$ cat src/rtl/pq_dma_pkg.sv
// Shared definitions for the peripheral DMA engine: register map,
// CTRL/STATUS bit positions and the engine state encoding.
package pq_dma_pkg;

  localparam logic [2:0] ADDR_SRC    = 3'd0;
  localparam logic [2:0] ADDR_DST    = 3'd1;
  localparam logic [2:0] ADDR_LEN    = 3'd2;
  localparam logic [2:0] ADDR_FILL   = 3'd3;
  localparam logic [2:0] ADDR_CTRL   = 3'd4;
  localparam logic [2:0] ADDR_STATUS = 3'd5;

  localparam int CTRL_START = 0;
  localparam int CTRL_MODE  = 1;
  localparam int CTRL_ABORT = 2;

  localparam int STAT_BUSY = 31;
  localparam int STAT_DONE = 30;

  localparam int ADDR_W = 24;

  typedef enum logic [1:0] {
    IDLE = 2'd0,
    RD   = 2'd1,
    WR   = 2'd2
  } dma_state_e;

endpackage

$ cat src/rtl/periph_dma.sv
// CPU-programmed single-channel DMA: copies SRC->DST or fills DST with a
// constant, one word per SDRAM request/ack handshake.
module periph_dma
  import pq_dma_pkg::*;
#(
  parameter int LEN_W = 24
) (
  input  logic              clk,
  input  logic              reset_n,
  input  logic              reg_wr,
  input  logic [2:0]        reg_addr,
  input  logic [31:0]       reg_wdata,
  output logic [31:0]       reg_rdata,
  output logic              dma_rd,
  output logic              dma_wr,
  output logic [ADDR_W-1:0] dma_addr,
  output logic [31:0]       dma_wdata,
  output logic [3:0]        dma_wstrb,
  output logic              dma_active,
  input  logic              sdram_ack,
  input  logic [31:0]       sdram_rdata,
  output logic              irq_done
);

  dma_state_e        r_state;
  dma_state_e        w_state_nxt;

  logic [ADDR_W-1:0] r_src;
  logic [ADDR_W-1:0] r_dst;
  logic [LEN_W-1:0]  r_len;
  logic [31:0]       r_fill;
  logic              r_mode;
  logic              r_done;
  logic              r_irq;
  logic              r_abort_pend;

  logic [ADDR_W-1:0] r_wsrc;
  logic [ADDR_W-1:0] r_wdst;
  logic [LEN_W-1:0]  r_rem;
  logic [31:0]       r_data;

  logic              w_busy;
  logic              w_ctrl_wr;
  logic              w_start_req;
  logic              w_abort_req;
  logic              w_abort;
  logic              w_launch;
  logic              w_zero_start;
  logic              w_finish;
  logic              w_aborted;
  logic              w_rd_ack;
  logic              w_wr_ack;
  logic [23:0]       w_rem24;

  assign w_busy      = (r_state != IDLE);
  assign w_ctrl_wr   = reg_wr && (reg_addr == ADDR_CTRL);
  // Abort in the same write as start wins; the start is dropped.
  assign w_start_req = w_ctrl_wr && reg_wdata[CTRL_START] && !reg_wdata[CTRL_ABORT];
  assign w_abort_req = w_ctrl_wr && reg_wdata[CTRL_ABORT];
  assign w_abort     = r_abort_pend || (w_abort_req && w_busy);
  assign w_rd_ack    = (r_state == RD) && sdram_ack;
  assign w_wr_ack    = (r_state == WR) && sdram_ack;
  assign w_rem24     = 24'(r_rem);

  always_ff @(posedge clk or negedge reset_n) begin
    if (!reset_n) begin
      r_state <= IDLE;
    end else begin
      r_state <= w_state_nxt;
    end
  end

  always_comb begin
    w_state_nxt  = r_state;
    w_launch     = 1'b0;
    w_zero_start = 1'b0;
    w_finish     = 1'b0;
    w_aborted    = 1'b0;
    case (r_state)
      IDLE: begin
        if (w_start_req) begin
          if (r_len == '0) begin
            w_zero_start = 1'b1;
          end else begin
            w_launch    = 1'b1;
            w_state_nxt = reg_wdata[CTRL_MODE] ? WR : RD;
          end
        end
      end
      RD: begin
        if (sdram_ack) begin
          if (w_abort) begin
            w_state_nxt = IDLE;
            w_aborted   = 1'b1;
          end else begin
            w_state_nxt = WR;
          end
        end
      end
      WR: begin
        if (sdram_ack) begin
          if (w_abort) begin
            w_state_nxt = IDLE;
            w_aborted   = 1'b1;
          end else if (r_rem == LEN_W'(1)) begin
            w_state_nxt = IDLE;
            w_finish    = 1'b1;
          end else begin
            w_state_nxt = r_mode ? WR : RD;
          end
        end
      end
      default: w_state_nxt = IDLE;
    endcase
  end

  always_ff @(posedge clk or negedge reset_n) begin
    if (!reset_n) begin
      r_src        <= '0;
      r_dst        <= '0;
      r_len        <= '0;
      r_fill       <= '0;
      r_mode       <= 1'b0;
      r_done       <= 1'b0;
      r_irq        <= 1'b0;
      r_abort_pend <= 1'b0;
      r_wsrc       <= '0;
      r_wdst       <= '0;
      r_rem        <= '0;
      r_data       <= '0;
    end else begin
      r_irq <= w_zero_start | w_finish | w_aborted;

      // Programming is frozen while a job runs so a re-start repeats it.
      if (reg_wr && !w_busy) begin
        case (reg_addr)
          ADDR_SRC:  r_src  <= reg_wdata[ADDR_W-1:0];
          ADDR_DST:  r_dst  <= reg_wdata[ADDR_W-1:0];
          ADDR_LEN:  r_len  <= reg_wdata[LEN_W-1:0];
          ADDR_FILL: r_fill <= reg_wdata;
          ADDR_CTRL: r_mode <= reg_wdata[CTRL_MODE];
          default: ;
        endcase
      end

      if (w_launch) begin
        r_wsrc <= r_src;
        r_wdst <= r_dst;
        r_rem  <= r_len;
        r_done <= 1'b0;
      end

      if (w_zero_start) begin
        r_rem  <= '0;
        r_done <= 1'b1;
      end

      if (w_finish) begin
        r_done <= 1'b1;
      end

      // Address counters wrap naturally at 2^24.
      if (w_rd_ack) begin
        r_data <= sdram_rdata;
        r_wsrc <= r_wsrc + 24'd1;
      end

      if (w_wr_ack) begin
        r_wdst <= r_wdst + 24'd1;
        r_rem  <= r_rem - LEN_W'(1);
      end

      if (w_state_nxt == IDLE) begin
        r_abort_pend <= 1'b0;
      end else if (w_abort_req && w_busy) begin
        r_abort_pend <= 1'b1;
      end
    end
  end

  // Request outputs decode only flopped state, never the ack input.
  always_comb begin
    dma_rd     = (r_state == RD);
    dma_wr     = (r_state == WR);
    dma_active = w_busy;
    dma_wstrb  = 4'b1111;
    irq_done   = r_irq;
    dma_addr   = '0;
    dma_wdata  = '0;
    if (r_state == RD) begin
      dma_addr = r_wsrc;
    end else if (r_state == WR) begin
      dma_addr  = r_wdst;
      dma_wdata = r_mode ? r_fill : r_data;
    end
  end

  always_comb begin
    reg_rdata = '0;
    case (reg_addr)
      ADDR_SRC:  reg_rdata = {8'd0, r_src};
      ADDR_DST:  reg_rdata = {8'd0, r_dst};
      ADDR_LEN:  reg_rdata = 32'(r_len);
      ADDR_FILL: reg_rdata = r_fill;
      ADDR_CTRL: reg_rdata[CTRL_MODE] = r_mode;
      ADDR_STATUS: begin
        reg_rdata[STAT_BUSY] = w_busy;
        reg_rdata[STAT_DONE] = r_done;
        reg_rdata[23:0]      = w_rem24;
      end
      default: reg_rdata = '0;
    endcase
  end

endmodule

$ cat config.mk
export PLATFORM = ihp-sg13g2
export DESIGN_NAME = periph_dma
export DESIGN_NICKNAME = d
export VERILOG_FILES = /design/src/rtl/pq_dma_pkg.sv /design/src/rtl/periph_dma.sv
export SDC_FILE = /design/constraint.sdc
export NUM_CORES = 1
export LEC_CHECK = 0
export BUFFER_PORTS_ARGS = -buffer_cell sg13g2_buf_2
export CORE_MARGIN = 25
export CORE_UTILIZATION = 60
export CTS_CLUSTER_DIAMETER = 120
export CTS_CLUSTER_SIZE = 7
export DETAILED_ROUTE_END_ITERATION = 7
export PLACE_DENSITY = 0.95
export SYNTH_ARGS = -nofsm -noshare
export SYNTH_HDL_FRONTEND = slang
export SYNTH_SLANG_ARGS = --single-unit
$ cat constraint.sdc
create_clock -name clk -period 1.9 [get_ports clk]
set_input_delay 0.285 -clock clk [delete_from_list [all_inputs] [get_ports clk]]
set_output_delay 0.285 -clock clk [all_outputs]
set_load 0.01 [all_outputs]
After elaboration in Yosys (flattened, before gate mapping)
Cells that the tools add are included. W data, S select, Z words.

Equal/unequal tests: 8. $add $sub $neg: 3. Bitwise operators: 2. Muxes and demuxes: 45. Reduce and logical (&&, ||, !) cells: 27.

Operators by type and width (count): $mux W24 (9); $pmux W22 S5 (1); $mux W32 (3); $add A24 B1 Y24 const B (2); $eq A24 B1 Y1 const B (1); $logic_not A24 Y1 (1); $sub A24 B1 Y24 const B (1); $mux W1 (18); $mux W2 (9); $reduce_and A2 Y1 (5); $logic_and A1 B1 Y1 (8); $reduce_bool A2 Y1 (4); $eq A3 B2 Y1 const B (2); $eq A3 B3 Y1 const B (2); $mux W6 (1); $pmux W1 S6 (1); $pmux W2 S3 (1); $reduce_bool A3 Y1 (2); $pmux W1 S5 (1); $logic_not A2 Y1 (2); $pmux W2 S2 (1); $eq A3 B1 Y1 const B (1); $logic_not A3 Y1 (1); $eq A2 B1 Y1 const B (1); 5 further kinds (7).

Flip-flop bits (word level): 214. Input bits: 71. Output and inout port bits: 96. Word-level logic and storage cells: 98.

Logic depth before layout (Yosys ltp)
Gate-level depths: netlist of the first run.

Depth after elaboration: 10. Mapped depth: 10. Mapped depth without buffers: 6.

Worst setup path after synthesis of the first run
No wires, ideal clock.

Kind: input -> register. Start point: in reg_addr[2]. End point: reg r_wdst[22]. Setup slack: 0.542 ns. Data arrival time: 1.239 ns. Stages: 10. Setup time: 0.119 ns. Cell sequence: buf_2 -> nor2b_1 -> buf_2 -> and4_1 -> buf_2 -> o21ai_1 -> buf_2 -> buf_2 -> mux2_1 -> a21o_1.

Word-level cells in the longest chain between the ends: 7.

Ends and longest elaborated chain: start: declaration (RTL line periph_dma.sv:11) `input logic [2:0] reg_addr,`; $eq A3 B3 Y1 (RTL line periph_dma.sv:56) `assign w_ctrl_wr = reg_wr && (reg_addr == ADDR_CTRL);`; $logic_and A1 B1 Y1 (RTL line periph_dma.sv:56); $logic_and A1 B1 Y1 (2 in a row) (RTL line periph_dma.sv:58) `assign w_start_req = w_ctrl_wr && reg_wdata[CTRL_START] && !reg_wdata[CTRL_ABORT];`; $mux W1 (RTL line periph_dma.sv:81) `if (w_start_req) begin`; $mux W1 (RTL line periph_dma.sv:79) `case (r_state)`; $reduce_bool A2 Y1 (no line); end signal: assignment (RTL line periph_dma.sv:148) `r_wdst <= r_dst;`; end signal: assignment (RTL line periph_dma.sv:169) `r_wdst <= r_wdst + 24'd1;`; end: declaration (RTL line periph_dma.sv:38) `logic [ADDR_W-1:0] r_wdst;`.

No other way between the ends. A chain may end at the register's enable or synchronous reset.

Worst setup path after layout of the first run
Start point: reg r_state[1]. End point: out dma_wdata[13].

Word-level cells in the longest chain between the ends: 3. Elaborated cells on any way between the ends: 4. Classes of those cells: eq/ne (2); mux (2).

Ends and longest elaborated chain: start: declaration (RTL line periph_dma.sv:25) `dma_state_e r_state;`; start signal: assignment (RTL line periph_dma.sv:69) `r_state <= w_state_nxt;`; $eq A2 B2 Y1 (RTL line periph_dma.sv:192) `end else if (r_state == WR) begin`; $mux W32 (RTL line periph_dma.sv:192); $mux W32 * (RTL line periph_dma.sv:190) `if (r_state == RD) begin`; end: declaration (RTL line periph_dma.sv:17) `output logic [31:0] dma_wdata,`.

Every way passes the cells marked *; elsewhere a longest branch is shown, timed or not.

==> reports/summary.txt, run 1 <==
Routed WL: 52,700 um
Leakage: 833 nW
Outcome: complete, no violations
Post-CTS Setup Inserts: 0
CTS Sinks: 214
H-tree Lvls: 3
Final count of negative-setup-slack endpoints: 0
# diodes: 0
HP Class: input port to register
Maximum buffer depth of the clock tree: 3
Routability cong.: 0.569
Final setup TNS: 0 ns
CP required: 1.62 ns
Area Growth Syn to Fin: 16.8%
CP Cell Sequence: nand2b_1 > buf_2 > buf_1 > buf_1 > buf_1 > a21oi_1 > buf_2
Type of the worst setup path: register to output port
FMAX: 574 MHz
Nature of the critical path startpoint: register
Die Wd: 237 um
Die area: 56,300 um2
Buffer and inverter count on the worst path: 5
YS warnings: 1
Post-Syn Instances: 1,208
Commonest cells in the netlist: dfrbpq_1, mux2_1, nand2_1
RSZ-0062 raised after global routing: false
Top-area cell type share of the netlist area: 49.8%
Top delay family on crit path: buffers and inverters
Max VDD drop: 7800 uV
Power Density: 756 nW/um2
WL per Instance: 36.0 um
First-pass GRT wire length: 77,700 um
Initial antenna violation count: 0
GR peak layer: Metal2
Vias in the first global route: 10,200
Synthesized area per cell: 17.4 um2
Pwr Total: 18.6 mW
DRT Pass-1 Iters: 5
Metal4 usage: 1.48%
Starting Density: 60.9%
Row count: 49
Largest net degree at the start of global routing: 9
Cell taking the most area after synthesis: dfrbpq_1
Slew Viols, Final: 0
Fin crit share: 91.8%
DRC viols: 0
MaxCap Viol Count: 0
Tightest Pin Transition: 0.426 ns
Worst EP arrival: 1.46 ns
Root buffer cell: buf_8
Tap Cells: 0
Slew headroom: 83.0%
Final Skew: 0.00706 ns
Clk pin slew, worst setup/hold paths: 0.02 ns
Seq/Total Area, Yosys: 49.8%
Drt initial violations: 854
Antenna-violating nets left: 0
Ys flop type: dfrbpq_1
Max incr delay on CP: 0.23 ns
GRT Metal3 Usage: 18.9%
Ranking of synthesized cells by area: dfrbpq_1, mux2_1, nand2_1
DP Wirelength: 40,300 um
Tot GR Track Use: 12.2%
Metal2 Usage GRT: 29.5%
Global route overflow: 0
# IOs: 167
Later-pin clock latency in the skew report: 0.29 ns
Total CTS buffers: 40
Fin crit period: 1.74 ns
Die Ht: 237 um
Vias per cell: 7.20
NumNets Final: 1,535
Final hold violation count: 0
Count of different cell masters after synthesis: 33
Max-fanout violation count: 0
DR vias: 10,500
CORE AREA: 34,600 um2
CP dominant cell by count: buf_1
Post-Syn Area: 21,100 um2
Port Buf Inserts: 162
CTS tree: built
Top-count cell post-synth: dfrbpq_1
Layout cell share with drive strength beyond 1: 16.5%
Critical Path Sink Type: output port
Crit path max fanout: 8
FF+latch count, synth: 214
Slowest stage cell, crit path: dfrbpq_1
[where the power goes]
part           switching (mW)  internal (mW)  total (mW)
clock network            1.38           2.83        4.20
logic                    1.90           2.01        3.92
registers                1.52           8.94        10.5
total                    4.80           13.8        18.6
[logic make-up (layout without fill, tap and decap cells)]
group,count (synthesis),in the layout,synth area share [%]
AND/OR/NAND/NOR,397,397,17.0
AO/OA/AOI/OAI,224,224,10.7
flip-flops,214,214,49.8
multiplexers,186,186,16.0
buffers and inverters,184,437,6.25
XOR/XNOR,2,2,0.138
other,1,4,0.0345
[cells in the final DEF (no fill, tap or decap)]
master,count
dfrbpq_1,214
mux2_1,186
buf_2,180
buf_1,127
nand2_1,107
inv_1,80
a21oi_1,73
a22oi_1,70
o21ai_1,61
nor2_1,58
nand3_1,45
nand2b_1,37
buf_16,32
nor3_1,30
and2_1,21
nand4_1,19
a221oi_1,16
nor4_1,15
nor2b_1,14
buf_8,14
or2_1,12
and4_1,11
and3_1,7
nor4_2,6
nand3b_1,4
a21o_1,4
or3_1,4
tiehi,4
nor2_2,3
buf_4,3
or4_1,2
nor3_2,2
xor2_1,2
inv_2,1
[final cells by class]
| type | count | area (um2) |
|---|---|---|
| Fill cell | 1415 | 10000 |
| Multi-Input combinational cell | 809 | 9250 |
| Tie cell | 4 | 29.0 |
| Inverter | 81 | 443 |
| Clock buffer | 42 | 1690 |
| Timing Repair Buffer | 314 | 2690 |
| Sequential cell | 214 | 10500 |
[metal layers]
layer	wire [um]	up-vias
Metal3	23300	659
Metal5	67	-
Metal4	4520	14
Metal2	24800	4939
Metal1	-	4922
[through the flow]
step                instance area (um2)  utilization, %  cells  hold slack, ns  setup WS [ns]
finish                            24600            71.1   1464           0.187          0.157
global route                      24600            71.1   1464           0.154         0.0152
CTS                               24600            71.1   1464           0.164         0.0821
detailed placement                22900            66.2   1422           0.305          0.225
global placement                  22900            66.2   1422           0.299          0.306
floorplan                         21100               -   1211           0.277          0.542
[worst reg2reg max path: cells and delay by family, from the launching register on]
| kind | cells | stage delay (ns) |
|---|---|---|
| buffers and inverters | 3 | 0.38 |
| AND/OR/NAND/NOR | 3 | 0.70 |
| AO/OA/AOI/OAI | 2 | 0.29 |
| flip-flops | 1 | 0.20 |
[worst paths after layout]
| check | from | end | slack, ns | depth (start not counted) |
|---|---|---|---|---|
| setup / recovery | r_state[1]$_DFF_PN0_ | dma_wdata[13] | 0.16 | 7 |
| hold / removal | sdram_rdata[19] | r_data[19]$_DFFE_PN0P_ | 0.19 | 2 |
| setup reg to reg | r_len[8]$_DFFE_PN0P_ | r_wdst[21]$_DFFE_PN0P_ | 0.19 | 8 |
| hold reg to reg | r_data[9]$_DFFE_PN0P_ | r_data[9]$_DFFE_PN0P_ | 0.31 | 1 |
| max in group asynchronous | reset_n | r_wsrc[18]$_DFFE_PN0P_ | 0.97 | 4 |
| min in group asynchronous | reset_n | r_src[5]$_DFFE_PN0P_ | 0.44 | 2 |
[registers in the layout, indices dropped and copies added, names as in the netlist]
register      count
r_wdst           24
r_abort_pend      1
r_data           32
r_src            24
r_wsrc           24
irq_done          1
r_fill           32
r_len            24
r_done            1
r_state           2
r_rem            24
r_mode            1
r_dst            24
[what timing repair did]
item | 4_1_cts | 5_1_grt
resized for setup | 0 | 1
endpoints found under the setup margin | 0 | 8
hold buffers | 0 | 0
(Power assumes the default switching activity.)
==> run 2: changes to the inputs <==
- clock period: 1.9 -> 2.1 ns (I/O delays scaled with it)
==> reports/summary.txt, run 2 (synthesis results as in run 1) <==
P_sw: 4.25 mW
FF-to-FF Start: r_len[22]$_DFFE_PN0P_
RSZ-0062 raised after global routing: false
Later-pin clock latency in the skew report: 0.29 ns
Final count of negative-setup-slack endpoints: 0
Tightest Pin Transition: 0.449 ns
DRT Pass-1 Iters: 5
NumNets Final: 1,529
Reg2Reg Setup Slack: 0.28 ns
Hold Buf Count CTS: 0
CTS tree: built
DP Wirelength: 39,600 um
Largest net degree at the start of global routing: 9
First-pass GRT wire length: 75,800 um
Vias in the first global route: 10,100
Final hold violation count: 0
Routability cong.: 0.572
Post-CTS Setup Inserts: 0
Critical path origin: r_state[0]$_DFF_PN0_
Biggest regs: r_data x32, r_fill x32
Final Skew: 0.00818 ns
CP required: 1.78 ns
Fillcell total: 1,440
WL per Instance: 35.0 um
Fin crit share: 87.0%
DR vias: 10,400
R2R cell count: 7
Tot GR Track Use: 11.8%
Nature of the critical path startpoint: register
Reg-to-reg endpoint: r_wdst[5]$_DFFE_PN0P_
# IOs: 167
Clk pin slew, worst setup/hold paths: 0.02 ns
Root buffer cell: buf_8
Top Metal Used: Metal5
Routed WL: 51,000 um
Max VDD drop: 12,700 uV
Util after Layout: 70.8%
Drt initial violations: 937
H-tree Lvls: 3
Metal4 Routed Length: 4520 um
Row count: 49
# diodes: 0
Sequential Power Share: 56.4%
Outcome: complete, no violations
Layout cell share with drive strength beyond 1: 15.7%
Die Wd: 237 um
Metal3 wire length: 22,600 um
HP Class: input port to register
Area Growth Syn to Fin: 16.2%
Fin crit period: 1.83 ns
Total CTS buffers: 40
Tap Cells: 0
Port Buf Inserts: 162
Crit path max fanout: 8
Type of the worst setup path: register to output port
Leakage: 835 nW
Slew headroom: 82.1%
Critical Path Sink: dma_addr[15]
Starting Density: 60.9%
Worst EP arrival: 1.51 ns
CORE AREA: 34,600 um2
Pwr Total: 16.7 mW
Non-Filler Instances: 1,458
Slew Viols, Final: 0
Clock power frac: 22.6%
Final setup TNS: 0 ns
MaxCap Viol Count: 0
P_int: 12.5 mW
Maximum buffer depth of the clock tree: 3
Power Density: 683 nW/um2
Post-CTS sizing: 0
Routed Metal2 length: 23,800 um
Vias per cell: 7.13
Antenna-violating nets left: 0
Most common cell after layout, fill and taps aside: dfrbpq_1
Commonest non-fill, non-tap cells in the layout: dfrbpq_1, mux2_1, buf_2, buf_1, nand2_1
Die area: 56,300 um2
Combinational share of power: 20.9%
Initial antenna violation count: 0
Die Ht: 237 um
FMAX: 547 MHz
Global route overflow: 0
CTS Sinks: 214
Placed cell count: 1,416
Max-fanout violation count: 0
DRC viols: 0
Sw frac: 25.4%
Critical Path Sink Type: output port
-- run 2: cell count changes in the layout (fill, tap and decap cells not counted) --
cell and change:
buf_4 -1, buf_2 -8, buf_1 +6, buf_8 -3
-- run 2: area by class of cell --
type | instances | area, um2 | share of cell area, %
Clock buffer | 42 | 1690 | 6.90
Inverter | 81 | 443 | 1.81
Multi-Input combinational cell | 809 | 9250 | 37.8
Sequential cell | 214 | 10500 | 42.8
Tie cell | 4 | 29.0 | 0.119
Timing Repair Buffer | 308 | 2580 | 10.5
-- run 2: power groups by stage --
stage               clock, mW  sequential (mW)  combinational (mW)
finish                   3.78             9.43                3.50
global route             3.93             9.60                3.83
CTS                      3.78             9.40                3.48
detailed placement          0             9.41                3.40
global placement            0             9.32                3.26
floorplan                   0             8.75                2.56
-- run 2: worst max-delay path, cell delays in order, from the launching register on --
cell      delay [ns]
dfrbpq_1        0.22
nor2b_1         0.32
buf_1           0.24
buf_1           0.20
a22oi_1         0.11
inv_1           0.05
buf_2           0.08
-- run 2: worst min path at each step --
stage / endpoint / depth (start not counted) / startpoint
final: r_fill[28]$_DFFE_PN0P_ / 2 / reg_wdata[28]
after global routing: r_fill[28]$_DFFE_PN0P_ / 2 / reg_wdata[28]
after CTS: r_data[7]$_DFFE_PN0P_ / 2 / sdram_rdata[7]
after detailed placement: r_wsrc[4]$_DFFE_PN0P_ / 2 / r_wsrc[4]$_DFFE_PN0P_
after global placement: r_rem[10]$_DFFE_PN0P_ / 2 / r_rem[10]$_DFFE_PN0P_
after floorplan: r_rem[10]$_DFFE_PN0P_ / 2 / r_rem[10]$_DFFE_PN0P_
-- run 2: metal layers --
layer / vias to the layer above / global-route usage, %
Metal1: 4913 / -
Metal2: 4804 / 28.9
Metal3: 666 / 18.6
Metal4: 17 / 1.18
Metal5: - / 0
-- run 2: per-stage QoR --
step	instance area (um2)	hold slack (ns)	worst slack (ns)
final	24500	0.216	0.273
after global routing	24500	0.188	0.115
after CTS	24500	0.191	0.249
after detailed placement	22800	0.308	0.360
after global placement	22800	0.297	0.407
after floorplan	21100	0.277	0.705
==> run 3: changes to the inputs <==
- ABC_AREA: unset -> 1
- TNS_END_PERCENT: unset -> 10
==> reports/summary.txt, run 3 <==
Outcome: complete, no violations
Area post-placement: 22,200 um2
DP Wirelength: 40,300 um
Max-fanout violation count: 0
HP Class: input port to register
H-tree Lvls: 3
Fillcell total: 1,313
Type of the worst setup path: register to register
Pre-CTS setup slack: 0.126 ns
CTS tree: built
Later-pin clock latency in the skew report: 0.29 ns
Reg-to-reg endpoint: r_wsrc[23]$_DFFE_PN0P_
Tap Cells: 0
Port Buf Inserts: 162
Total CTS buffers: 40
Nature of the critical path startpoint: register
Crit path max fanout: 4
CTS Sinks: 214
MaxCap Viol Count: 0
Post-Syn Area: 20,000 um2
Design area: 24,000 um2
R2R cell count: 15
Die Wd: 233 um
Ranking of synthesized cells by area: dfrbpq_1, o21ai_1, nand2_1
Starting Density: 61.9%
Die Ht: 233 um
FMAX: 497 MHz
Multi-input gate area: 7980 um2
DRT Pass-1 Iters: 5
Fin crit share: 95.8%
Leakage: 718 nW
Clk pin slew, worst setup/hold paths: 0.02 ns
Most common cell after layout, fill and taps aside: nand2_1
CP Cell Sequence: nand2_2 > nor3_2 > nand4_1 > nor3_2 > nand4_1 > buf_2 > nor3_2 > nand3_1 > buf_4 > nor3_2 > nand2_2 > nand2_2 > nand3_1 > nand2_1 > nand2_2
Vias per cell: 6.73
Ys flop type: dfrbpq_1
Util after Layout: 74.1%
Post-Syn Instances: 1,367
Max incr delay on CP: 0.27 ns
FF-to-FF Start: r_wsrc[1]$_DFFE_PN0P_
WHS Endpoint: r_data[13]$_DFFE_PN0P_
Reg2Reg Setup Slack: 0.09 ns
Tot GR Track Use: 11.8%
Final setup margin: 0.0887 ns
Seq/Total Area, Yosys: 52.4%
Root buffer cell: buf_8
Storage cell area: 10,500 um2
Critical Path Sink Type: register
Commonest cells in the netlist: nand2_1, o21ai_1, dfrbpq_1
Area Growth Syn to Fin: 19.6%
Slowest stage cell, crit path: nand4_1
Layout cell share with drive strength beyond 1: 14.4%
Final Skew: 0.00516 ns
Worst EP arrival: 2.19 ns
Commonest non-fill, non-tap cells in the layout: nand2_1, o21ai_1, dfrbpq_1, buf_2, inv_1
Synthesized area per cell: 14.6 um2
Antenna-violating nets left: 0
Count of different cell masters after synthesis: 27
Final hold violation count: 0
Top-count cell post-synth: nand2_1
# IOs: 167
NumNets Final: 1,735
Max VDD drop: 6940 uV
Largest net degree at the start of global routing: 9
WL per Instance: 30.0 um
First-pass GRT wire length: 74,300 um
YS warnings: 1
Worst Min Path Start: sdram_rdata[13]
Final count of negative-setup-slack endpoints: 0
RSZ-0062 raised after global routing: true
Biggest regs: r_data x32, r_fill x32
Power Density: 667 nW/um2
Routed WL: 50,000 um
Critical path origin: r_wsrc[1]$_DFFE_PN0P_
Cell taking the most area after synthesis: dfrbpq_1
Maximum buffer depth of the clock tree: 3
Initial antenna violation count: 0
Die area: 54,100 um2
Fin crit period: 2.01 ns
CP required: 2.27 ns
Row count: 47
Slew headroom: 81.3%
CORE AREA: 32,300 um2
Slew Viols, Final: 0
Vias in the first global route: 10,400
Drt initial violations: 832
Tightest Pin Transition: 0.468 ns
DR vias: 11,200
DRC viols: 0
# diodes: 0
Hold path depth: 3
FF+latch count, synth: 214
Routability cong.: 0.583
Top-area cell type share of the netlist area: 52.4%
Global route overflow: 0
-- run 3: cell count changes in the layout (fill, tap and decap cells not counted), moves of 11 or more --
cell / before / now
and2_1: 21 / 3
nand2b_1: 37 / 10
buf_1: 133 / 157
and4_1: 11 / 0
nor3_1: 30 / 18
o21ai_1: 61 / 234
nand2_1: 107 / 242
inv_1: 80 / 164
a21oi_1: 73 / 87
mux2_1: 186 / 7
nor2_1: 58 / 99
-- run 3: worst max path at each step --
stage,slack [ns],to,cells past startpoint
CTS,0.07,r_wdst[20]$_DFFE_PN0P_,11
floorplan,0.40,r_wsrc[23]$_DFFE_PN0P_,13
global placement,0.26,r_wsrc[23]$_DFFE_PN0P_,13
global route,-0.05,r_wsrc[23]$_DFFE_PN0P_,15
detailed placement,0.13,r_wsrc[23]$_DFFE_PN0P_,13
finish,0.09,r_wsrc[23]$_DFFE_PN0P_,15
-- run 3: cell families (layout without fill, tap and decap cells) --
group	count (synthesis)	in the layout	share of synthesized area, %
simple gates	473	473	19.0
compound gates	409	409	19.6
buf+inv	254	548	7.74
flops	214	214	52.4
xor+xnor	9	9	0.653
mux	7	7	0.634
other cells	1	4	0.0363
-- run 3: through the flow --
stage	total power, mW	setup TNS (ns)	std cells	hold WS (ns)
after detailed placement	12.1	0	1619	0.283
after global placement	11.9	0	1619	0.280
final	16.0	0	1664	0.201
after floorplan	10.6	0	1370	0.268
after CTS	15.9	0	1661	0.179
after global routing	16.6	-0.0739	1664	0.173
-- run 3: critical path: cells and delay by family, from the launching register on --
family / cells / cell delay (ns)
DFF: 1 / 0.21
and+or+nand+nor: 13 / 1.44
buffers and inverters: 2 / 0.23
-- run 3: area by class of cell --
| class | count | share of cell area [%] |
|---|---|---|
| Sequential cell | 214 | 43.8 |
| Tie cell | 4 | 0.121 |
| Inverter | 166 | 3.79 |
| Timing Repair Buffer | 340 | 12.0 |
| Clock buffer | 42 | 7.04 |
| Multi-Input combinational cell | 898 | 33.3 |
-- run 3: layer usage --
layer	share of wire, %	vias to the layer above	routed length [um]	track usage (%)
Metal1	-	5356	-	-
Metal2	46	5079	22900	28.2
Metal3	45	744	22500	18.9
Metal4	9.1	18	4540	1.04
Metal5	0.19	-	95	0
-- run 3: what timing repair did --
item	CTS	global route
resized for setup	0	2
setup buffers	0	3
hold buffers	0	0
endpoints found under the setup margin	0	13
-- run 3: power by group --
part | switching (mW) | total, mW | internal [mW]
sequential | 1.03 | 8.95 | 7.92
combinational | 1.99 | 3.24 | 1.25
clock | 1.22 | 3.78 | 2.56
